This design was run with modified .lib files in place of the original ASAP7 PDK's. Gate delays, capacitances and power were changed (see the excerpt below), so these are not the results of the original ASAP7. The PDK's .lef, .gds and wire RC files are unchanged.

===== config.mk =====
export PLATFORM = asap7
export DESIGN_NAME = alu_uart_ctrl
export DESIGN_NICKNAME = d
export VERILOG_FILES = /design/src/rtl/alu_uart_ctrl.sv
export SDC_FILE = /design/constraint.sdc
export NUM_CORES = 1
export LEC_CHECK = 0
export BC_NLDM_LIB_FILES = /design/modified/asap7sc7p5t_AO_RVT_FF_nldm_211120.lib /design/modified/asap7sc7p5t_INVBUF_RVT_FF_nldm_220122.lib /design/modified/asap7sc7p5t_OA_RVT_FF_nldm_211120.lib /design/modified/asap7sc7p5t_SIMPLE_RVT_FF_nldm_211120.lib /design/modified/asap7sc7p5t_SEQ_RVT_FF_nldm_220123.lib
export BUFFER_PORTS_ARGS = -buffer_cell BUFx4_ASAP7_75t_R
export CAP_MARGIN = 10
export CORE_MARGIN = 0.5
export CORE_UTILIZATION = 40
export CORNER = BC
export DETAILED_ROUTE_END_ITERATION = 8
export SKIP_LAST_GASP = 1
export SLEW_MARGIN = 20
export SYNTH_ARGS = -nofsm -noshare
export SYNTH_HDL_FRONTEND = slang
export SYNTH_SLANG_ARGS = --single-unit

===== constraint.sdc =====
# times in ps, capacitances in fF
create_clock -name i_clk -period 210 [get_ports i_clk]
set_input_delay 10.5 -clock i_clk [delete_from_list [all_inputs] [get_ports i_clk]]
set_output_delay 10.5 -clock i_clk [all_outputs]
set_load 1 [all_outputs]

===== src/rtl/alu_uart_ctrl.sv =====
// Byte-serial sequencer between the UART RX/TX cores and a combinational ALU:
// gathers A, B and opcode, captures the ALU outputs, then returns the result and status bytes.
module alu_uart_ctrl #(
    parameter int NB_DATA    = 8,
    parameter int NB_OP_CODE = 6,
    parameter int NB_BYTE    = 8,
    parameter int TIMEOUT    = 50000
) (
    input  logic                  i_clk,
    input  logic                  i_rst,
    input  logic [NB_BYTE-1:0]    i_rx_data,
    input  logic                  i_rx_done,
    input  logic                  i_tx_done,
    output logic [NB_BYTE-1:0]    o_tx_data,
    output logic                  o_tx_start,
    output logic [NB_DATA-1:0]    o_data_a,
    output logic [NB_DATA-1:0]    o_data_b,
    output logic [NB_OP_CODE-1:0] o_op_code,
    input  logic [NB_DATA-1:0]    i_alu_result,
    input  logic                  i_alu_zero,
    input  logic                  i_alu_carry,
    output logic                  o_busy,
    output logic                  o_frame_done,
    output logic                  o_timeout
);
    // state    | meaning
    // RX_A     | collecting operand A bytes, LSB first
    // RX_B     | collecting operand B bytes, LSB first
    // RX_OP    | waiting for the opcode byte
    // EXEC     | one cycle: latch ALU result and flags
    // TX_START | pulse o_tx_start with the current result/status byte
    // TX_WAIT  | hold o_tx_data until the TX core reports done

    localparam int NB    = NB_DATA / 8;
    localparam int CNT_W = $clog2(NB + 1);
    localparam int TMR_W = (TIMEOUT > 1) ? $clog2(TIMEOUT) : 1;

    typedef enum logic [2:0] {
        RX_A, RX_B, RX_OP, EXEC, TX_START, TX_WAIT
    } state_t;

    state_t               state;
    logic [CNT_W-1:0]     cnt;
    logic [TMR_W-1:0]     tmr;
    logic [NB_DATA-1:0]   result;
    logic                 zero;
    logic                 carry;
    logic [NB_BYTE-1:0]   tx_byte;
    logic                 tmr_active;
    logic                 tmr_expire;

    // Index NB selects the status byte; lower indices select result bytes.
    always_comb begin
        tx_byte = {{(NB_BYTE-2){1'b0}}, carry, zero};
        for (int i = 0; i < NB; i++) begin
            if (cnt == CNT_W'(i)) tx_byte = result[i*NB_BYTE +: NB_BYTE];
        end
    end

    // An idle RX_A with no partial operand is never a truncated frame.
    assign tmr_active = (state == RX_B) || (state == RX_OP) ||
                        ((state == RX_A) && (cnt != '0));
    assign tmr_expire = (TIMEOUT != 0) && tmr_active && !i_rx_done &&
                        (tmr == TMR_W'(TIMEOUT - 1));

    always_ff @(posedge i_clk) begin
        if (i_rst) begin
            state        <= RX_A;
            cnt          <= '0;
            tmr          <= '0;
            result       <= '0;
            zero         <= 1'b0;
            carry        <= 1'b0;
            o_tx_data    <= '0;
            o_tx_start   <= 1'b0;
            o_data_a     <= '0;
            o_data_b     <= '0;
            o_op_code    <= '0;
            o_busy       <= 1'b0;
            o_frame_done <= 1'b0;
            o_timeout    <= 1'b0;
        end else begin
            o_tx_start   <= 1'b0;
            o_frame_done <= 1'b0;
            o_timeout    <= 1'b0;

            if (tmr_active && !i_rx_done && !tmr_expire) tmr <= tmr + 1'b1;
            else                                          tmr <= '0;

            if (tmr_expire) begin
                state     <= RX_A;
                cnt       <= '0;
                o_timeout <= 1'b1;
            end else begin
                case (state)
                    RX_A, RX_B: begin
                        if (i_rx_done) begin
                            for (int i = 0; i < NB; i++) begin
                                if (cnt == CNT_W'(i)) begin
                                    if (state == RX_A) o_data_a[i*NB_BYTE +: NB_BYTE] <= i_rx_data;
                                    else               o_data_b[i*NB_BYTE +: NB_BYTE] <= i_rx_data;
                                end
                            end
                            if (cnt == CNT_W'(NB - 1)) begin
                                cnt   <= '0;
                                state <= (state == RX_A) ? RX_B : RX_OP;
                            end else begin
                                cnt <= cnt + 1'b1;
                            end
                        end
                    end
                    RX_OP: begin
                        if (i_rx_done) begin
                            o_op_code <= i_rx_data[NB_OP_CODE-1:0];
                            o_busy    <= 1'b1;
                            state     <= EXEC;
                        end
                    end
                    EXEC: begin
                        result <= i_alu_result;
                        zero   <= i_alu_zero;
                        carry  <= i_alu_carry;
                        state  <= TX_START;
                    end
                    TX_START: begin
                        o_tx_data  <= tx_byte;
                        o_tx_start <= 1'b1;
                        state      <= TX_WAIT;
                    end
                    TX_WAIT: begin
                        if (i_tx_done) begin
                            if (cnt == CNT_W'(NB)) begin
                                cnt          <= '0;
                                o_frame_done <= 1'b1;
                                o_busy       <= 1'b0;
                                state        <= RX_A;
                            end else begin
                                cnt   <= cnt + 1'b1;
                                state <= TX_START;
                            end
                        end
                    end
                    default: state <= RX_A;
                endcase
            end
        end
    end
endmodule


===== asap7_excerpts/config.mk =====
# Some lines of asap7/config.mk
# The design's config.mk overrides what is set with ?=.
export DONT_USE_CELLS          = *x1p*_ASAP7* *xp*_ASAP7*
export DONT_USE_CELLS          += SDF* ICG*
export IO_PLACER_H             ?= M4
export IO_PLACER_V             ?= M5
export MIN_ROUTING_LAYER       ?= M2
export MIN_CLK_ROUTING_LAYER   ?= M4
export MAX_ROUTING_LAYER       ?= M7

===== asap7_excerpts/tech.lef =====
# Some lines of asap7/lef/asap7_tech_1x_201209.lef
LAYER M2
  TYPE ROUTING ;
  DIRECTION HORIZONTAL ;
  WIDTH 0.018 ;
  PITCH 0.045 0.036 ;
END M2
LAYER M3
  TYPE ROUTING ;
  DIRECTION VERTICAL ;
  PITCH 0.036 ;
  WIDTH 0.018 ;
END M3
LAYER M4
  TYPE ROUTING ;
  DIRECTION HORIZONTAL ;
  PITCH 0.048 ;
  WIDTH 0.024 ;
END M4
LAYER M5
  TYPE ROUTING ;
  DIRECTION VERTICAL ;
  PITCH 0.048 ;
  WIDTH 0.024 ;
END M5
LAYER M6
  TYPE ROUTING ;
  DIRECTION HORIZONTAL ;
  PITCH 0.064 ;
  WIDTH 0.032 ;
END M6
LAYER M7
  TYPE ROUTING ;
  DIRECTION VERTICAL ;
  PITCH 0.064 ;
  WIDTH 0.032 ;
  TYPE ROUTING ;
  DIRECTION VERTICAL ;
END M7
# Some lines of asap7/lef/asap7sc7p5t_28_R_1x_220121a.lef
SITE asap7sc7p5t
  CLASS CORE ;
  SIZE 0.054 BY 0.270 ;
END asap7sc7p5t

===== asap7_excerpts/setRC.tcl =====
# Some lines of asap7/setRC.tcl
# kohm/um and fF/um, for estimates until the routed wires are extracted.
set_layer_rc -layer M2 -resistance 4.62311E-02 -capacitance 1.84542E-01
set_layer_rc -layer M3 -resistance 3.63251E-02 -capacitance 1.53955E-01
set_layer_rc -layer M4 -resistance 2.03083E-02 -capacitance 1.89434E-01
set_layer_rc -layer M5 -resistance 1.93005E-02 -capacitance 1.71593E-01
set_layer_rc -layer M6 -resistance 1.18619E-02 -capacitance 1.76146E-01
set_layer_rc -layer M7 -resistance 1.25311E-02 -capacitance 1.47030E-01
set_wire_rc -signal -resistance 3.23151E-02 -capacitance 1.73323E-01
set_wire_rc -clock -resistance 5.13971E-02 -capacitance 1.44549E-01

===== asap7_excerpts/modified/cells.lib =====
/* modified .lib (not the original values) */
/* Excerpt of the modified library that the flow read. It holds, for a selection of cell families,
   the type with the most instances after synthesis (run 1). Some cells of the worst setup path
   after layout (run 1) are included. Delay tables are given for some arcs of that path, cut to the
   rows and columns near its slews and loads. The other tables are samples, cut to their first index
   points. Units and nominal conditions, the same in each file, are given once. Other cells,
   attributes and tables are omitted. */
/* /design/modified/asap7sc7p5t_AO_RVT_FF_nldm_211120.lib (modified) */
library (asap7sc7p5t_AO_RVT_FF_nldm_211120) {
  delay_model : table_lookup;
  capacitive_load_unit (1,ff);
  leakage_power_unit : "1pW";
  time_unit : "1ps";
  voltage_unit : "1V";
  nom_voltage : 0.77;
  lu_table_template (delay_template_7x7_x1) {
    variable_1 : input_net_transition;
    variable_2 : total_output_net_capacitance;
  }
  cell (AOI21x1_ASAP7_75t_R) {
    area : 0.11664;
    leakage_power () {
      value : 78.3688;
    }
    pin (Y) {
      direction : output;
      function : "(!A1 * !B) + (!A2 * !B)";
      max_capacitance : 23.04;
      timing () {
        related_pin : "A1";
        timing_sense : negative_unate;
        timing_type : combinational;
        cell_rise (delay_template_7x7_x1) {
          index_1 ("5, 10, 20");
          index_2 ("0.36, 0.72, 1.44");
          values ( \
            "4.29706, 5.04315, 6.4647", \
            "4.97401, 5.80343, 7.24961", \
            "5.90019, 6.85523, 8.5603" \
          );
        }
      }
    }
    pin (A1) {
      direction : input;
      capacitance : 1.66132;
    }
    pin (A2) {
      direction : input;
      capacitance : 1.46029;
    }
    pin (B) {
      direction : input;
      capacitance : 1.66377;
    }
  }
}
/* /design/modified/asap7sc7p5t_INVBUF_RVT_FF_nldm_220122.lib (modified) */
library (asap7sc7p5t_INVBUF_RVT_FF_nldm_211120) {
  lu_table_template (delay_template_7x7_x1) {
    variable_1 : input_net_transition;
    variable_2 : total_output_net_capacitance;
  }
  cell (BUFx2_ASAP7_75t_R) {
    area : 0.0729;
    leakage_power () {
      value : 70.4527;
    }
    pin (Y) {
      direction : output;
      function : "A";
      max_capacitance : 92.16;
      timing () {
        related_pin : "A";
        timing_sense : positive_unate;
        timing_type : combinational;
        cell_rise (delay_template_7x7_x1) {
          index_1 ("5, 10");
          index_2 ("1.44, 2.88");
          values ( \
            "7.31481, 8.63311", \
            "8.19375, 9.50868" \
          );
        }
      }
    }
    pin (A) {
      direction : input;
      capacitance : 0.715532;
    }
  }
  cell (INVx1_ASAP7_75t_R) {
    area : 0.04374;
    leakage_power () {
      value : 16.6343;
    }
    pin (Y) {
      direction : output;
      function : "!A";
      max_capacitance : 46.08;
    }
    pin (A) {
      direction : input;
      capacitance : 0.984551;
    }
  }
  cell (INVx2_ASAP7_75t_R) {
    area : 0.05832;
    pin (Y) {
      direction : output;
      function : "!A";
      max_capacitance : 92.16;
      timing () {
        related_pin : "A";
        timing_sense : negative_unate;
        timing_type : combinational;
        cell_fall (delay_template_7x7_x1) {
          index_1 ("40, 80");
          index_2 ("2.88, 5.76, 11.52");
          values ( \
            "10.3548, 15.0686, 22.1273", \
            "13.0783, 19.3434, 28.992" \
          );
        }
      }
    }
    pin (A) {
      direction : input;
      capacitance : 1.90145;
    }
  }
}
/* /design/modified/asap7sc7p5t_OA_RVT_FF_nldm_211120.lib (modified) */
library (asap7sc7p5t_OA_RVT_FF_nldm_211120) {
  lu_table_template (delay_template_7x7_x1) {
    variable_1 : input_net_transition;
    variable_2 : total_output_net_capacitance;
  }
  power_lut_template (power_template_7x7_x1) {
    variable_1 : input_transition_time;
    variable_2 : total_output_net_capacitance;
  }
  cell (OA211x2_ASAP7_75t_R) {
    area : 0.11664;
    leakage_power () {
      value : 104.376;
    }
    pin (Y) {
      direction : output;
      function : "(A1 * B * C) + (A2 * B * C)";
      max_capacitance : 92.16;
      timing () {
        related_pin : "A1";
        timing_sense : positive_unate;
        timing_type : combinational;
        cell_rise (delay_template_7x7_x1) {
          index_1 ("5, 10, 20");
          index_2 ("1.44, 2.88");
          values ( \
            "12.5834, 14.4583", \
            "13.5062, 15.3189", \
            "15.2829, 17.1396" \
          );
        }
      }
      internal_power () {
        related_pin : "C";
        when : "(!A1 * A2 * B)";
        rise_power (power_template_7x7_x1) {
          index_1 ("5, 10");
          index_2 ("1.44, 2.88, 5.76");
          values ( \
            "0.14996, 0.15388, 0.159914", \
            "0.148569, 0.152357, 0.158443" \
          );
        }
      }
    }
    pin (A1) {
      direction : input;
      capacitance : 0.611518;
    }
    pin (A2) {
      direction : input;
      capacitance : 0.644573;
    }
    pin (B) {
      direction : input;
      capacitance : 0.493829;
    }
    pin (C) {
      direction : input;
      capacitance : 0.505405;
    }
  }
}
/* /design/modified/asap7sc7p5t_SIMPLE_RVT_FF_nldm_211120.lib (modified) */
library (asap7sc7p5t_SIMPLE_RVT_FF_nldm_250407) {
  lu_table_template (delay_template_7x7) {
    variable_1 : input_net_transition;
    variable_2 : total_output_net_capacitance;
  }
  power_lut_template (power_template_7x7) {
    variable_1 : input_transition_time;
    variable_2 : total_output_net_capacitance;
  }
  cell (AND4x1_ASAP7_75t_R) {
    area : 0.10206;
    cell_leakage_power : 56.5896;
    leakage_power () {
      value : 56.5896;
    }
    pin (Y) {
      direction : output;
      function : "(A * B * C * D)";
      max_capacitance : 46.08;
      timing () {
        related_pin : "B";
        timing_sense : positive_unate;
        timing_type : combinational;
        cell_rise (delay_template_7x7) {
          index_1 ("80, 160");
          index_2 ("0.72, 1.44");
          values ( \
            "17.9565, 19.7126", \
            "21.9375, 23.7679" \
          );
        }
      }
    }
    pin (A) {
      direction : input;
      capacitance : 0.756228;
    }
    pin (B) {
      direction : input;
      capacitance : 0.705938;
    }
    pin (C) {
      direction : input;
      capacitance : 0.703928;
    }
    pin (D) {
      direction : input;
      capacitance : 0.724564;
    }
  }
  cell (NAND2x1_ASAP7_75t_R) {
    area : 0.08748;
    cell_leakage_power : 39.4323;
    leakage_power () {
      value : 39.4323;
    }
    pin (Y) {
      direction : output;
      function : "(!A) + (!B)";
      max_capacitance : 46.08;
      timing () {
        related_pin : "A";
        timing_sense : negative_unate;
        timing_type : combinational;
        cell_rise (delay_template_7x7) {
          index_1 ("5, 10");
          index_2 ("0.72, 1.44");
          values ( \
            "5.66111, 7.12276", \
            "6.85761, 8.32799" \
          );
        }
      }
      internal_power () {
        related_pin : "B";
        rise_power (power_template_7x7) {
          index_1 ("5, 10");
          index_2 ("0.72, 1.44");
          values ( \
            "0.168345, 0.184055", \
            "0.15354, 0.167171" \
          );
        }
      }
    }
    pin (A) {
      direction : input;
      capacitance : 1.34872;
    }
    pin (B) {
      direction : input;
      capacitance : 1.35069;
    }
  }
  cell (NOR2x1_ASAP7_75t_R) {
    area : 0.08748;
    cell_leakage_power : 36.2396;
    leakage_power () {
      value : 36.2396;
    }
    pin (Y) {
      direction : output;
      function : "(!A * !B)";
      max_capacitance : 46.08;
      timing () {
        related_pin : "B";
        timing_sense : negative_unate;
        timing_type : combinational;
        cell_rise (delay_template_7x7) {
          index_1 ("20, 40, 80");
          index_2 ("5.76, 11.52, 23.04, 46.08");
          values ( \
            "21.7142, 35.1757, 61.9965, 115.549", \
            "27.382, 41.0555, 67.8272, 121.421", \
            "35.5287, 52.36, 79.7286, 133.222" \
          );
        }
      }
    }
    pin (A) {
      direction : input;
      capacitance : 1.5579;
    }
    pin (B) {
      direction : input;
      capacitance : 1.57899;
    }
  }
  cell (OR3x1_ASAP7_75t_R) {
    area : 0.08748;
    cell_leakage_power : 58.9734;
    leakage_power () {
      value : 58.9734;
    }
    pin (Y) {
      direction : output;
      function : "(A) + (B) + (C)";
      max_capacitance : 46.08;
    }
    pin (A) {
      direction : input;
      capacitance : 1.00015;
    }
    pin (B) {
      direction : input;
      capacitance : 0.938176;
    }
    pin (C) {
      direction : input;
      capacitance : 0.98879;
    }
  }
  cell (OR4x1_ASAP7_75t_R) {
    area : 0.10206;
    pin (Y) {
      direction : output;
      function : "(A) + (B) + (C) + (D)";
      max_capacitance : 46.08;
      timing () {
        related_pin : "A";
        timing_sense : positive_unate;
        timing_type : combinational;
        cell_fall (delay_template_7x7) {
          index_1 ("10, 20, 40");
          index_2 ("1.44, 2.88, 5.76, 11.52");
          values ( \
            "18.9646, 22.4417, 28.3019, 38.7521", \
            "20.9558, 24.4293, 30.2943, 40.7445", \
            "24.6398, 28.1757, 34.107, 44.5737" \
          );
        }
      }
    }
    pin (A) {
      direction : input;
      capacitance : 1.0051;
    }
    pin (B) {
      direction : input;
      capacitance : 0.938877;
    }
    pin (C) {
      direction : input;
      capacitance : 0.936871;
    }
    pin (D) {
      direction : input;
      capacitance : 0.964578;
    }
  }
  cell (XNOR2x2_ASAP7_75t_R) {
    area : 0.16038;
    cell_leakage_power : 126.579;
    leakage_power () {
      value : 126.579;
    }
    pin (Y) {
      direction : output;
      function : "(A * B) + (!A * !B)";
      max_capacitance : 92.16;
      timing () {
        related_pin : "A";
        timing_sense : non_unate;
        timing_type : combinational;
        cell_rise (delay_template_7x7) {
          index_1 ("5, 10, 20");
          index_2 ("1.44, 2.88, 5.76");
          values ( \
            "12.4412, 13.8016, 16.2441", \
            "13.1344, 14.4981, 16.9381", \
            "14.3477, 15.7097, 18.156" \
          );
        }
      }
    }
    pin (A) {
      direction : input;
      capacitance : 1.46102;
    }
    pin (B) {
      direction : input;
      capacitance : 1.36936;
    }
  }
}
/* /design/modified/asap7sc7p5t_SEQ_RVT_FF_nldm_220123.lib (modified) */
library (asap7sc7p5t_SEQ_RVT_FF_nldm_220123) {
  lu_table_template (delay_template_7x7) {
    variable_1 : input_net_transition;
    variable_2 : total_output_net_capacitance;
  }
  power_lut_template (passive_power_template_7x1) {
    variable_1 : input_transition_time;
  }
  cell (DFFHQNx1_ASAP7_75t_R) {
    area : 0.2916;
    leakage_power () {
      value : 97.9537;
    }
    pin (QN) {
      direction : output;
      function : "IQN";
      max_capacitance : 46.08;
      timing () {
        related_pin : "CLK";
        timing_sense : non_unate;
        timing_type : rising_edge;
        cell_rise (delay_template_7x7) {
          index_1 ("10, 20, 40");
          index_2 ("2.88, 5.76, 11.52");
          values ( \
            "28.6469, 34.586, 44.9675", \
            "30.336, 36.2627, 46.6348", \
            "32.7475, 38.6735, 49.0454" \
          );
        }
      }
    }
    pin (CLK) {
      direction : input;
      capacitance : 0.579431;
      internal_power () {
        when : "(!D * !QN)";
        fall_power (passive_power_template_7x1) {
          index_1 ("5, 10, 20");
          values ( \
            "0.423364, 0.419947, 0.416905" \
          );
        }
      }
    }
    pin (D) {
      direction : input;
      capacitance : 0.689698;
    }
    ff (IQN,IQNN) {
      clocked_on : "CLK";
      next_state : "!D";
    }
  }
}

(results with the modified .lib)
# ---- After elaboration in Yosys (flattened, before gate mapping)
# Cells that the tools add are included.
dict set report word_totals {
  reg_bits 64
  input_bits 22
  output_inout_bits 34
  wordCells 76
}
dict set report classes {
  add_sub_neg 2
  n_eq_ne 11
  n_mux 20
  bitwise_logic 6
  reduce_logical 23
}
# op count
set ops {}
lappend ops {{adder 16 x 1 -> 16 bit, second input constant} 1}
lappend ops {{== test 16 bit, second input constant} 1}
lappend ops {{two-way mux 3 bit} 5}
lappend ops {{case mux 3 bit (5 select lines)} 1}
lappend ops {{AND reduction 5 bit} 3}
lappend ops {{two-way mux 1 bit} 10}
lappend ops {{inequality test 2 bit, second input constant} 5}
lappend ops {{two-way mux 8 bit} 1}
lappend ops {{== test 3 x 2 -> 1 bit, second input constant} 2}
lappend ops {{== test 3 bit, second input constant} 2}
lappend ops {{NOT 1 bit} 6}
lappend ops {{AND reduction 3 bit} 2}
lappend ops {{OR reduction 2 bit} 3}
lappend ops {{logical AND 1 bit} 4}
lappend ops {{case mux 1 bit (2 select lines)} 2}
lappend ops {{AND reduction 2 bit} 2}
lappend ops {{AND reduction 4 bit} 1}
lappend ops {{nonzero test 2 bit} 2}
lappend ops {{OR reduction 4 bit} 1}
lappend ops {{== test 3 x 1 -> 1 bit, second input constant} 1}
lappend ops {{zero test 3 bit} 1}
lappend ops {{zero test 1 bit} 2}
lappend ops {{logical OR 1 bit} 2}
lappend ops {{two-way mux 2 bit} 1}
lappend ops {{adder 1 bit, second input constant} 1}

# ---- Longest topological paths before layout
# Gate-level depths: netlist (run 1).
dict set report logic_depth {
  word_depth 9
  depth_mapped 7
}

# ---- Least setup slack after synthesis (run 1)
# No wires, ideal clock.
dict set report synth_timing {
  kind {flip-flop to flip-flop}
  startpoint {register tmr[0]}
  endpoint {register tmr[15]}
  setup_ps 4.5
  arrival_time_ps 131.2
  setup_slack_ps 74.3
  stages_incl_launch_ff 5
  path_buffers 0
  path_cell_list {DFFHQNx1 -> OR4x1 -> OR5x1 -> OR3x2 -> OA211x2}
}
dict set report synth_between {
  elab_chain_cells 6
  elab_cells_between_ends 7
  cone_classes {1 x add/sub; 1 x eq/ne; 1 x bitwise; 4 x reduce/logical}
}
# element line
set synth_lines {}
lappend synth_lines {{start: declaration} 44} ;# logic [TMR_W-1:0] tmr;
lappend synth_lines {{start signal: assignment} 87} ;# if (tmr_active && !i_rx_done && !tmr_expire) tmr <= tmr + 1'b1;
lappend synth_lines {{parallel branches: the longest is 6 deep, another holds adder 16 x 1 -> 16 bit} -}
# Parallel ways; which one is timed is not known.
# A chain may end at the register's enable or synchronous reset.

# ---- Final worst setup path (run 1)
dict set report layout_timing {
  startpoint {register state[2]}
  endpoint {register tmr[6]}
}
dict set report layout_between {
  elab_chain_cells 9
  elab_cells_between_ends 12
  cone_classes {2 x eq/ne; 1 x bitwise; 9 x reduce/logical}
}
# element line
set layout_lines {}
lappend layout_lines {{start: declaration} 42} ;# state_t state;
lappend layout_lines {{start signal: assignment} 106} ;# state <= (state == RX_A) ? RX_B : RX_OP;
lappend layout_lines {{== test 3 x 1 -> 1 bit, or another cell as far along} 61} ;# assign tmr_active = (state == RX_B) || (state == RX_OP) ||
lappend layout_lines {{logical OR 1 bit / logical AND 1 bit (equally long branches)} {61, 62}}
lappend layout_lines {{logical OR 1 bit (*)} 61}
lappend layout_lines {{logical AND 1 bit (*)} {63, 87}}
lappend layout_lines {{logical AND 1 bit} 63} ;# assign tmr_expire = (TIMEOUT != 0) && tmr_active && !i_rx_done &&
lappend layout_lines {{zero test 1 bit} 87}
lappend layout_lines {{logical AND 1 bit (*)} 87}
lappend layout_lines {{NOT 1 bit (no line) (*)} -}
lappend layout_lines {{OR reduction 2 bit (no line) (*)} -}
# Mark *: on every way between the ends. The rest lies on a longest branch, timed or not.

# ---- The excerpt's cells in the synthesized netlist (run 1)
# cell_type count total_area_um2
set synth_cells_by_type {}
lappend synth_cells_by_type {DFFHQNx1 64 18.662}
lappend synth_cells_by_type {INVx1 51 2.231}
lappend synth_cells_by_type {NAND2x1 43 3.762}
lappend synth_cells_by_type {OA211x2 39 4.549}
lappend synth_cells_by_type {BUFx2 20 1.458}
lappend synth_cells_by_type {OR3x1 15 1.312}
lappend synth_cells_by_type {OR4x1 13 1.327}
lappend synth_cells_by_type {AND4x1 11 1.123}
lappend synth_cells_by_type {AOI21x1 6 0.700}
lappend synth_cells_by_type {XNOR2x2 4 0.642}
lappend synth_cells_by_type {NOR2x1 4 0.350}
lappend synth_cells_by_type {INVx2 1 0.058}
lappend synth_cells_by_type {{types not in the excerpt (15)} 45 5.088}
lappend synth_cells_by_type {{all cells} 316 41.261}

# ---- Slew, load and delay along the final worst setup path (run 1)
# Loads are pin plus wire capacitance. Wire resistance can move a delay away from a plain table lookup.
dict set report layout_launch {
  kind {flip-flop to flip-flop}
  launch_clk_at_ps 26.7
}
# cell_type arc edge_in_out wire_delay_in_ps input_transition_ps load_cap_fF arc_delay_ps t_out_ps
set layout_arcs {}
lappend layout_arcs {DFFHQNx1 {CLK -> QN} {rise -> rise} 0.0 15.5 9.12 41.4 68.0}
lappend layout_arcs {INVx2 {A -> Y} {rise -> fall} 0.4 41.2 11.29 21.1 89.5}
lappend layout_arcs {OR4x1 {A -> Y} {fall -> fall} 0.6 31.2 5.08 30.7 120.9}
lappend layout_arcs {NOR2x1 {B -> Y} {fall -> rise} 0.4 24.7 13.85 40.3 161.6}
lappend layout_arcs {AND4x1 {B -> Y} {rise -> rise} 4.1 81.4 0.80 18.2 183.9}
dict set report layout_path_end {
  arrival_time_ps 184.0
  required_ps 230.1
  setup_slack_ps 46.1
}

(results with the modified .lib)
==> impl_summary.txt, run 1 <==
----------------------------------------------------
[Logic synthesis]
  Post-synth top flop ... DFFHQNx1_ASAP7_75t_R
  Post-synth cell types ... 27
  Most common cell in the synthesized netlist ... DFFHQNx1_ASAP7_75t_R
  Synth top area share ... 0.4523
  Avg Inst Size Synth ... 0.1306 µm²
  Leading cell types by count after synthesis ... 64 x DFFHQNx1_ASAP7_75t_R, 51 x INVx1_ASAP7_75t_R, 43 x NAND2x1_ASAP7_75t_R
  Flip-flop and latch count after synthesis ... 64
  Cell count after synthesis ... 316
  Yosys warns ... 1
  Register area share after synthesis ... 0.4523
  Post-synth ARST share ... 0
  Synth area leaders ... DFFHQNx1_ASAP7_75t_R 45%, OA211x2_ASAP7_75t_R 11%, NAND2x1_ASAP7_75t_R 9.1%, INVx1_ASAP7_75t_R 5.4%, BUFx2_ASAP7_75t_R 3.5%
  Post-Synthesis Cell Area ... 41.26 µm²
  Syn_nets ... about 340
  Cell type contributing the most total cell area after synthesis ... DFFHQNx1_ASAP7_75t_R

[Layout]
  Share of cells above drive strength 1 ... 0.3896
  Area taken by flip-flops and latches ... about 19 µm²
  Total area of multi-input combinational cells ... roughly 18 µm²
  Post-layout util ... 0.4972
  P&R area growth vs syn ... 21.56%
  Count of antenna diodes in the layout ... 0
  FILL cells ... 544
  Fin cells ... 459
  Final layout net count ... 402

[Place]
  Placed Instances ... 424
  GPL Wtd Cong ... between 0.5 and 0.6
  Input/output buffers ... 55
  Half-perimeter wire length after detailed placement ... 505.9 µm

[Routing]
  Count of routing violations after the opening detailed-route iteration ... 94
  Number of vias per cell ... 6.118
  Detail Route Antenna Nets ... 0
  Average wire length per cell after detail routing ... between 1.5 and 2 µm
  Residual DRC count ... 0
  Total length of routed wires ... 741 µm
  First-pass DRT Iterations ... 3
  Count of vias placed by the detailed router ... ~2,800

[Die]
  Starting Density ... 0.4090
  Area of the placeable core ... 100.9 µm²
  Die ar. ... 124.5 µm²
  Die Height ... ~11 µm
  Chip width ... 11.16 µm
  Ports placed on the boundary ... 56
  Site row count ... 37

[Timing]
  Unrepaired setup endpoints after global routing ... no
  Total Negative Setup Slacks ... 0 ps
  Transition time at the pin with the least slew margin ... a little over 90 ps
  Final Hold Violating Endpoints ... 0
  Final Slew Violations ... 0
  Achievable clock frequency ... ~6100 MHz
  Final clock skew ... between 3 and 4 ps
  Crit path time final ... 163.9 ps
  Finish-stage setup viols ... 0
  Final Cycle Share ... 0.7803
  Hold slack ... 2.570 ps
  Worst slew slack as a fraction of its limit ... 0.7093

[CTS]
  Clock Sinks ... 64
  Clock insertion delay at the later pin of the skew report ... 27 ps
  Clock-pin transition on the worst setup and hold timing paths ... between 15 and 20 ps
  Total of cells resized after clock tree synthesis ... 0
  Clk buf depth ... 2
  CTS tree ... done
  Number of buffers inserted during clock tree synthesis ... 9
  Root cell of the clock tree ... BUFx2_ASAP7_75t_R
  Htree depth ... 3
  Setup fix buffers added after clock tree synthesis ... 0
  Quantity of hold-fixing buffers added after cts ... 19

[Worst setup path]
  Endpoint of the most critical setup path ... tmr[6]
  Worst R2R Start ... state[2]
  Setup crit start ... state[2]
  Worst reg2reg path depth ... 4
  Nature of the critical path startpoint ... flop
  Reg-to-Reg End ... tmr[6]
  Maximum fanout along the worst path ... 16
  CP required ... 230 ps
  Type of element capturing the critical path ... flop
  Critical setup path kind ... flop to flop
  Worst-case register-to-register setup slack ... 46 ps
  Arr. time, crit path ... 184 ps

[Power and ir drop]
  Register share of total power ... 0.445
  Clock share of power ... 0.408
  Power per unit of standard cell area ... 13,360 nW/µm²
  Static Leakage ... 0.02310 µW
  Net switching power ... 264.4 µW
  Combinational share of power ... 0.147
  Switching part of the total ... 0.3944
  Overall power consumption ... 670.3 µW
  P_int ... 405.9 µW
  Worst IR drop on VDD ... 3.749 mV

[Global routing]
  Grt total ovfl ... 0
  Via count of the first global-routing pass ... 2,743
  Largest net degree at the start of global routing ... 28
  First-pass GRT wire length ... 1229 µm
  All-Layer GR Usage ... 0.07717

[Job]
  Max capacitance violation total ... 0

[Worst hold path]
  Path type of the worst min-delay path ... primary input to flop
  Hold wc startpoint ... i_rst

[Outcome]
  Outcome ... completed

----------------------------------------------------
-- power by group through the flow --
stage                     Sequential, µW  Combinational, µW  Clock (µW)
after global placement               307               92.8           0
after global routing                 299                104         292
final                                298               98.6         274
after CTS                            298               99.3         279
after floorplan                      302               67.8           0
after detailed placement             307               92.9           0
-- per-stage QoR --
step | worst slack (ps) | instance area (µm²)
after floorplan | 74.26 | 41.26
after global placement | 51.57 | 47.37
after detailed placement | 48.80 | 47.37
after CTS | 49.69 | 50.16
after global routing | 40.60 | 50.16
final | 46.14 | 50.16
-- critical path, stage by stage (launching register included) --
cell	delay, ps
DFFHQNx1_ASAP7_75t_R	41
INVx2_ASAP7_75t_R	21
OR4x1_ASAP7_75t_R	31
NOR2x1_ASAP7_75t_R	40
AND4x1_ASAP7_75t_R	18
-- layout make-up --
| cell class | instances | share of cell area |
|---|---|---|
| clock inverter | 4 | 0.005233 |
| inverter | 52 | 0.04564 |
| tap | 74 | 0.04302 |
| clock buffer | 12 | 0.02267 |
| sequential | 64 | 0.3721 |
| multi-input combinational | 177 | 0.3683 |
| timing repair buffer | 76 | 0.1430 |
-- worst min path at each step --
stage | to | slack, ps | cells after the start
final | o_tx_data[2] | 3 | 3
after global routing | result[7] | 1 | 3
after CTS | o_tx_data[6] | 2 | 3
after detailed placement | o_tx_data[6] | 26 | 2
after global placement | o_tx_data[6] | 26 | 2
after floorplan | carry | 18 | 1
-- per-layer routing --
layer | GRT usage | wire [µm]
M2 | 0.1847 | 334
M3 | 0.1378 | 327
M4 | 0.02946 | 58
M5 | 0.02809 | 20
M6 | 0 | 0
M7 | 0 | 0
-- cell usage in the layout, fill, tap and decap left out, drive strengths merged, types with 5 or more instances in the layout --
| cell type | synthesis | final |
|---|---|---|
| AOI21 | 6 | 6 |
| NAND2 | 43 | 43 |
| AND3 | 10 | 10 |
| BUF | 23 | 88 |
| OR2 | 5 | 5 |
| OR4 | 13 | 13 |
| INV | 52 | 56 |
| DFFHQN | 64 | 64 |
| OR3 | 16 | 16 |
| AND4 | 11 | 11 |
| OA211 | 39 | 39 |
-- state kept, by name (all words and copies together) (netlist names) --
register	count
carry	1
cnt	1
o_busy	1
o_data_a	8
o_data_b	8
o_frame_done	1
o_op_code	6
o_timeout	1
o_tx_data	8
o_tx_start	1
result	8
state	3
tmr	16
zero	1
-- cells by family after synthesis --
| family | count (synthesis) | synth area share |
|---|---|---|
| AO/OA/AOI/OAI | 60 | 0.1721 |
| XOR/XNOR | 6 | 0.02332 |
| buffers and inverters | 75 | 0.1000 |
| flip-flops | 64 | 0.4523 |
| AND/OR/NAND/NOR | 111 | 0.2523 |
(Power assumes the default switching activity.)
==> run 2: changes to the inputs <==
clock period = 160 ps   (was 210 ps; I/O delays follow)
(results with the modified .lib)
==> impl_summary.txt, run 2 (synthesis gave the netlist of run 1 again) <==
----------------------------------------------------
[Layout]
  Count of antenna diodes in the layout ... 0 (unchanged)
  Max reg flops ... 16 (unchanged)
  Share of cells above drive strength 1 ... 0.4154 (+0.02581)
  Final layout net count ... 419 (+4.2%)
  Most flops, register ... tmr
  FILL cells ... 540 (-0.74%)
  P&R area growth vs syn ... 25.05%
  Area taken by flip-flops and latches ... 18.66 µm² (unchanged)
  Leading cell type in the layout, fill and taps excluded ... DFFHQNx1_ASAP7_75t_R
  Total area of multi-input combinational cells ... 18.47 µm² (unchanged)
  Highest-count cells in the layout ignoring fill and taps ... 64 x DFFHQNx1_ASAP7_75t_R, 55 x BUFx4_ASAP7_75t_R, 51 x INVx1_ASAP7_75t_R
  Post-layout util ... 0.5115 (+0.01431)

[Worst setup path]
  Maximum fanout along the worst path ... 12 (-4)
  Type of element capturing the critical path ... flop
  Critical setup path kind ... flop to flop
  Arr. time, crit path ... 167 ps (-17 ps)
  CP required ... 184 ps (-47 ps)
  Nature of the critical path startpoint ... flop

[Timing]
  Achievable clock frequency ... 6980 MHz (+14%)
  Hold slack ... 2.498 ps (-0.07187 ps)
  Transition time at the pin with the least slew margin ... 52.81 ps (-40.23 ps)
  Final worst setup slack ... 16.73 ps (-29.42 ps)
  Crit path time final ... 143.3 ps (-20.58 ps)
  Final Cycle Share ... 0.8955 (+0.1152)
  Final clock skew ... 2.168 ps (-0.9711 ps)
  Total Negative Setup Slacks ... 0 ps (unchanged)
  Final Slew Violations ... 0 (unchanged)
  Worst slew slack as a fraction of its limit ... 0.8350 (+0.1257)
  Finish-stage setup viols ... 0 (unchanged)
  Unrepaired setup endpoints after global routing ... no
  Final Hold Violating Endpoints ... 0 (unchanged)

[Global routing]
  First-pass GRT wire length ... 1204 µm (-2.0%)
  Grt total ovfl ... 0 (unchanged)
  All-Layer GR Usage ... 0.07578 (-0.001395)
  Grt M2 use ... 0.1813 (-0.003398)
  Routing usage on M3 ... 0.1315 (-0.006252)
  Largest net degree at the start of global routing ... 38 (+36%)
  Global-route layer with the greatest usage ... M2
  Via count of the first global-routing pass ... 2,751 (+0.29%)
  M4 Resource Use GR ... 0.03372 (+0.004255)

[Place]
  Half-perimeter wire length after detailed placement ... 512.1 µm (+1.2%)
  GPL Wtd Cong ... 0.5354 (+1.1%)
  Input/output buffers ... 55 (unchanged)
  Pre-CTS setup slack ... 18.17 ps (-30.64 ps)

[Power and ir drop]
  Overall power consumption ... 874.3 µW (+30%)
  Static Leakage ... 0.02473 µW (+7.0%)
  Power per unit of standard cell area ... 16,940 nW/µm² (+27%)
  Worst IR drop on VDD ... 5.237 mV (+40%)

[Routing]
  Residual DRC count ... 0 (unchanged)
  Average wire length per cell after detail routing ... 1.542 µm (-4.5%)
  Number of vias per cell ... 6.183 (+1.1%)
  First-pass DRT Iterations ... 2 (-1)
  Detail Route Antenna Nets ... 0 (unchanged)
  Total length of routed wires ... 734 µm (-0.94%)
  Count of routing violations after the opening detailed-route iteration ... 99 (+5.3%)
  Count of vias placed by the detailed router ... 2,943 (+4.8%)

[CTS]
  Clk buf depth ... 2 (unchanged)
  CTS tree ... done
  Clock Sinks ... 64 (unchanged)
  Root cell of the clock tree ... BUFx2_ASAP7_75t_R
  Setup fix buffers added after clock tree synthesis ... 0 (unchanged)
  Clock-pin transition on the worst setup and hold timing paths ... 15 ps (about the same)
  Number of buffers inserted during clock tree synthesis ... 9 (unchanged)
  Htree depth ... 3 (unchanged)
  Clock insertion delay at the later pin of the skew report ... 26 ps (about the same)

[Die]
  Ports placed on the boundary ... 56 (unchanged)
  Chip width ... 11.16 µm (unchanged)
  Area of the placeable core ... 100.9 µm² (unchanged)
  Starting Density ... 0.4090 (unchanged)
  Site row count ... 37 (unchanged)
  Die ar. ... 124.5 µm² (unchanged)
  Die Height ... 11.16 µm (unchanged)

[Outcome]
  Outcome ... completed

[Worst hold path]
  Path type of the worst min-delay path ... primary input to flop

[Job]
  Max capacitance violation total ... 0 (unchanged)

----------------------------------------------------
-- run 2: changes by cell type in the layout (fill, tap and decap cells not counted) --
cell | before | now
BUFx2_ASAP7_75t_R | 29 | 34
BUFx3_ASAP7_75t_R | 2 | 16
INVx3_ASAP7_75t_R | 2 | 0
-- run 2: area by class of cell --
| cell class | instances | area share |
|---|---|---|
| sequential | 64 | 0.3617 |
| multi-input combinational | 177 | 0.3580 |
| timing repair buffer | 93 | 0.1670 |
| inverter | 52 | 0.04436 |
| tap | 74 | 0.04182 |
| clock buffer | 14 | 0.02487 |
| clock inverter | 2 | 0.002261 |
-- run 2: worst paths after layout --
check | startpoint | endpoint | slack [ps] | cells after the start
max | tmr[2] | tmr[15] | 17 | 4
min | i_rx_data[5] | o_data_a[5] | 2 | 3
max reg2reg | tmr[2] | tmr[15] | 17 | 4
min reg2reg | o_tx_data[0] | o_tx_data[0] | 28 | 1
-- run 2: report_power, final --
| group | switching [µW] | internal [µW] |
|---|---|---|
| sequential | 21.8 | 367 |
| clock | 237 | 112 |
| combinational | 74.8 | 62.0 |
-- run 2: what timing repair did --
action | in CTS | in global routing
hold buffers | 19 | 3
hold endpoints to repair | 41 | 7
resized for setup | 0 | 0
setup endpoints to repair | 0 | 0
-- run 2: per-stage QoR --
stage | cell area [µm²] | std cells
2_1_floorplan | 41.26 | 316
3_3_place_gp | 48.60 | 438
3_5_place_dp | 48.60 | 438
4_1_cts | 51.38 | 473
5_1_grt | 51.60 | 476
6_report | 51.60 | 476
-- run 2: critical path: stages (launching register included) --
cell and delay [ps]:
DFFHQNx1_ASAP7_75t_R 32, OR4x1_ASAP7_75t_R 27, OR5x1_ASAP7_75t_R 29, OR3x2_ASAP7_75t_R 30, OA211x2_ASAP7_75t_R 21
-- run 2: metal layers --
metal	wire, µm	share of wire
M7	0	0
M4	61	0.083
M2	320	0.44
M5	22	0.030
M3	330	0.45
M6	0	0
==> run 3: changes to the inputs <==
SETUP_SLACK_MARGIN = 50.0   (was not set)
(results with the modified .lib)
==> impl_summary.txt, run 3 (synthesis gave the netlist of run 1 again) <==
----------------------------------------------------
[Layout]
  Most flops, register ... tmr
  Max reg flops ... 16 (unchanged)
  Highest-count cells in the layout ignoring fill and taps ... 57 x DFFHQNx1_ASAP7_75t_R, 55 x BUFx4_ASAP7_75t_R, 49 x INVx1_ASAP7_75t_R
  P&R area growth vs syn ... 36.40%
  Leading cell type in the layout, fill and taps excluded ... DFFHQNx1_ASAP7_75t_R
  Share of cells above drive strength 1 ... 0.5000 (+0.08458)
  Count of antenna diodes in the layout ... 0 (unchanged)
  Post-layout util ... 0.5579 (+0.04639)
  Fin cells ... 516 (+8.4%)
  Final layout net count ... 459 (+9.5%)

[CTS]
  CTS tree ... done
  Number of buffers inserted during clock tree synthesis ... 9 (unchanged)
  Clk buf depth ... 2 (unchanged)
  Clock Sinks ... 64 (unchanged)
  Root cell of the clock tree ... BUFx2_ASAP7_75t_R
  Clock insertion delay at the later pin of the skew report ... 27 ps (about the same)
  Htree depth ... 3 (unchanged)
  Clock-pin transition on the worst setup and hold timing paths ... 16 ps (about the same)

[Outcome]
  Outcome ... completed

[Power and ir drop]
  Worst IR drop on VDD ... 6.220 mV (+19%)
  Power per unit of standard cell area ... 16,920 nW/µm² (-0.12%)
  Static Leakage ... 0.02997 µW (+21%)

[Die]
  Site row count ... 37 (unchanged)
  Ports placed on the boundary ... 56 (unchanged)
  Die Height ... 11.16 µm (unchanged)
  Starting Density ... 0.4090 (unchanged)
  Chip width ... 11.16 µm (unchanged)
  Die ar. ... 124.5 µm² (unchanged)
  Area of the placeable core ... 100.9 µm² (unchanged)

[Timing]
  Hold slack ... 2.171 ps (-0.3276 ps)
  Final Cycle Share ... 0.7977 (-0.09776)
  Finish-stage setup viols ... 0 (unchanged)
  Final Slew Violations ... 0 (unchanged)
  Crit path time final ... 127.6 ps (-15.64 ps)
  Total Negative Setup Slacks ... 0 ps (unchanged)
  Achievable clock frequency ... 7835 MHz (+12%)
  Worst slew slack as a fraction of its limit ... 0.8338 (-0.001159)
  Transition time at the pin with the least slew margin ... 53.18 ps (+0.3711 ps)
  Final worst setup slack ... 32.37 ps (+15.64 ps)
  Final Hold Violating Endpoints ... 0 (unchanged)
  Final clock skew ... 2.329 ps (+0.1612 ps)
  Unrepaired setup endpoints after global routing ... yes

[Routing]
  Total length of routed wires ... 821 µm (+12%)
  Total length of routed M4 wires ... 55 µm (-9.8%)
  Residual DRC count ... 0 (unchanged)
  Detail Route Antenna Nets ... 0 (unchanged)
  Count of routing violations after the opening detailed-route iteration ... 64 (-35%)
  Routed length on M2 ... 355 µm (+11%)
  Count of vias placed by the detailed router ... 3,166 (+7.6%)
  Average wire length per cell after detail routing ... 1.591 µm (+3.2%)
  First-pass DRT Iterations ... 3 (+1)
  M3 WL ... 382 µm (+16%)
  Number of vias per cell ... 6.136 (-0.76%)

[Worst setup path]
  Critical Path Max Stage Delay ... 33 ps (about the same)
  CP cell instances ... OR4x1 -> OR5x1 -> OR4x1 -> OA211x2
  Nature of the critical path startpoint ... flop
  CP required ... 184 ps (about the same)
  Crit-path most repeated cell ... OR4x1_ASAP7_75t_R
  CP max-delay cell ... DFFHQNx2_ASAP7_75t_R
  Arr. time, crit path ... 152 ps (-15 ps)
  Critical setup path kind ... flop to flop
  Type of element capturing the critical path ... flop
  Maximum fanout along the worst path ... 5 (-7)

[Place]
  Half-perimeter wire length after detailed placement ... 490.2 µm (-4.3%)
  Input/output buffers ... 55 (unchanged)
  Pre-CTS setup slack ... 19.27 ps (+1.101 ps)
  GPL Wtd Cong ... 0.5363 (+0.17%)
  Placed Instances ... 434 (-0.91%)

[Global routing]
  Grt total ovfl ... 0 (unchanged)
  First-pass GRT wire length ... 1284 µm (+6.6%)
  Via count of the first global-routing pass ... 2,880 (+4.7%)
  All-Layer GR Usage ... 0.08134 (+0.005565)
  Largest net degree at the start of global routing ... 38 (unchanged)

[Job]
  Max capacitance violation total ... 0 (unchanged)

[Worst hold path]
  Path type of the worst min-delay path ... primary input to flop

----------------------------------------------------
==> run 3: cell types whose count changed in the layout (fill, tap and decap cells not counted), sizes merged <==
cell  change
BUF      +38
INV       +1
OR2       +1
==> run 3: final timing paths <==
path	startpoint	endpoint	slack (ps)	cells past startpoint
max	tmr[1]	state[2]	32	4
min	i_rx_data[1]	o_op_code[1]	2	3
max reg2reg	tmr[1]	state[2]	32	4
min reg2reg	o_tx_data[1]	o_tx_data[1]	28	1
==> run 3: critical path, delay by kind of cell, from the launching register on <==
kind	cells	cell delay, ps
compound gates	1	18
simple gates	3	72
flops	1	33
==> run 3: per-layer routing <==
layer  global-route usage  part of all wire
M3                 0.1463              0.47
M4                0.03208             0.067
M2                 0.1885              0.43
M6                      0                 0
M5                0.03452             0.033
M7                      0                 0
==> run 3: area by class of cell <==
type / instances / area (µm²)
Inverter: 52 / 2.449
Multi-Input combinational cell: 178 / 18.90
Timing Repair Buffer: 132 / 12.35
Sequential cell: 64 / 18.76
Fill cell: 530 / 44.60
Clock buffer: 13 / 1.473
Tap cell: 74 / 2.158
Clock inverter: 3 / 0.1895
==> run 3: where the power goes <==
group | switching (µW) | internal, µW | total [µW]
Clock | 251 | 145 | 396
Sequential | 20.3 | 367 | 387
Combinational | 90.2 | 78.6 | 169
==> run 3: per-stage QoR <==
step	total power (µW)	cell area [µm²]
2_1_floorplan	489.0	41.68
3_3_place_gp	530.1	48.41
3_5_place_dp	530.3	48.41
4_1_cts	942.1	53.70
5_1_grt	986.2	56.28
6_report	952.5	56.28
==> run 3: what timing repair did <==
action / in CTS / in global routing
resized for setup: 16 / 11
hold endpoints to repair: 41 / 16
pin swaps: 10 / 10
setup buffers: 17 / 12
hold buffers: 21 / 14
cloned: 1 / 1
endpoints found under the setup margin: 52 / 50
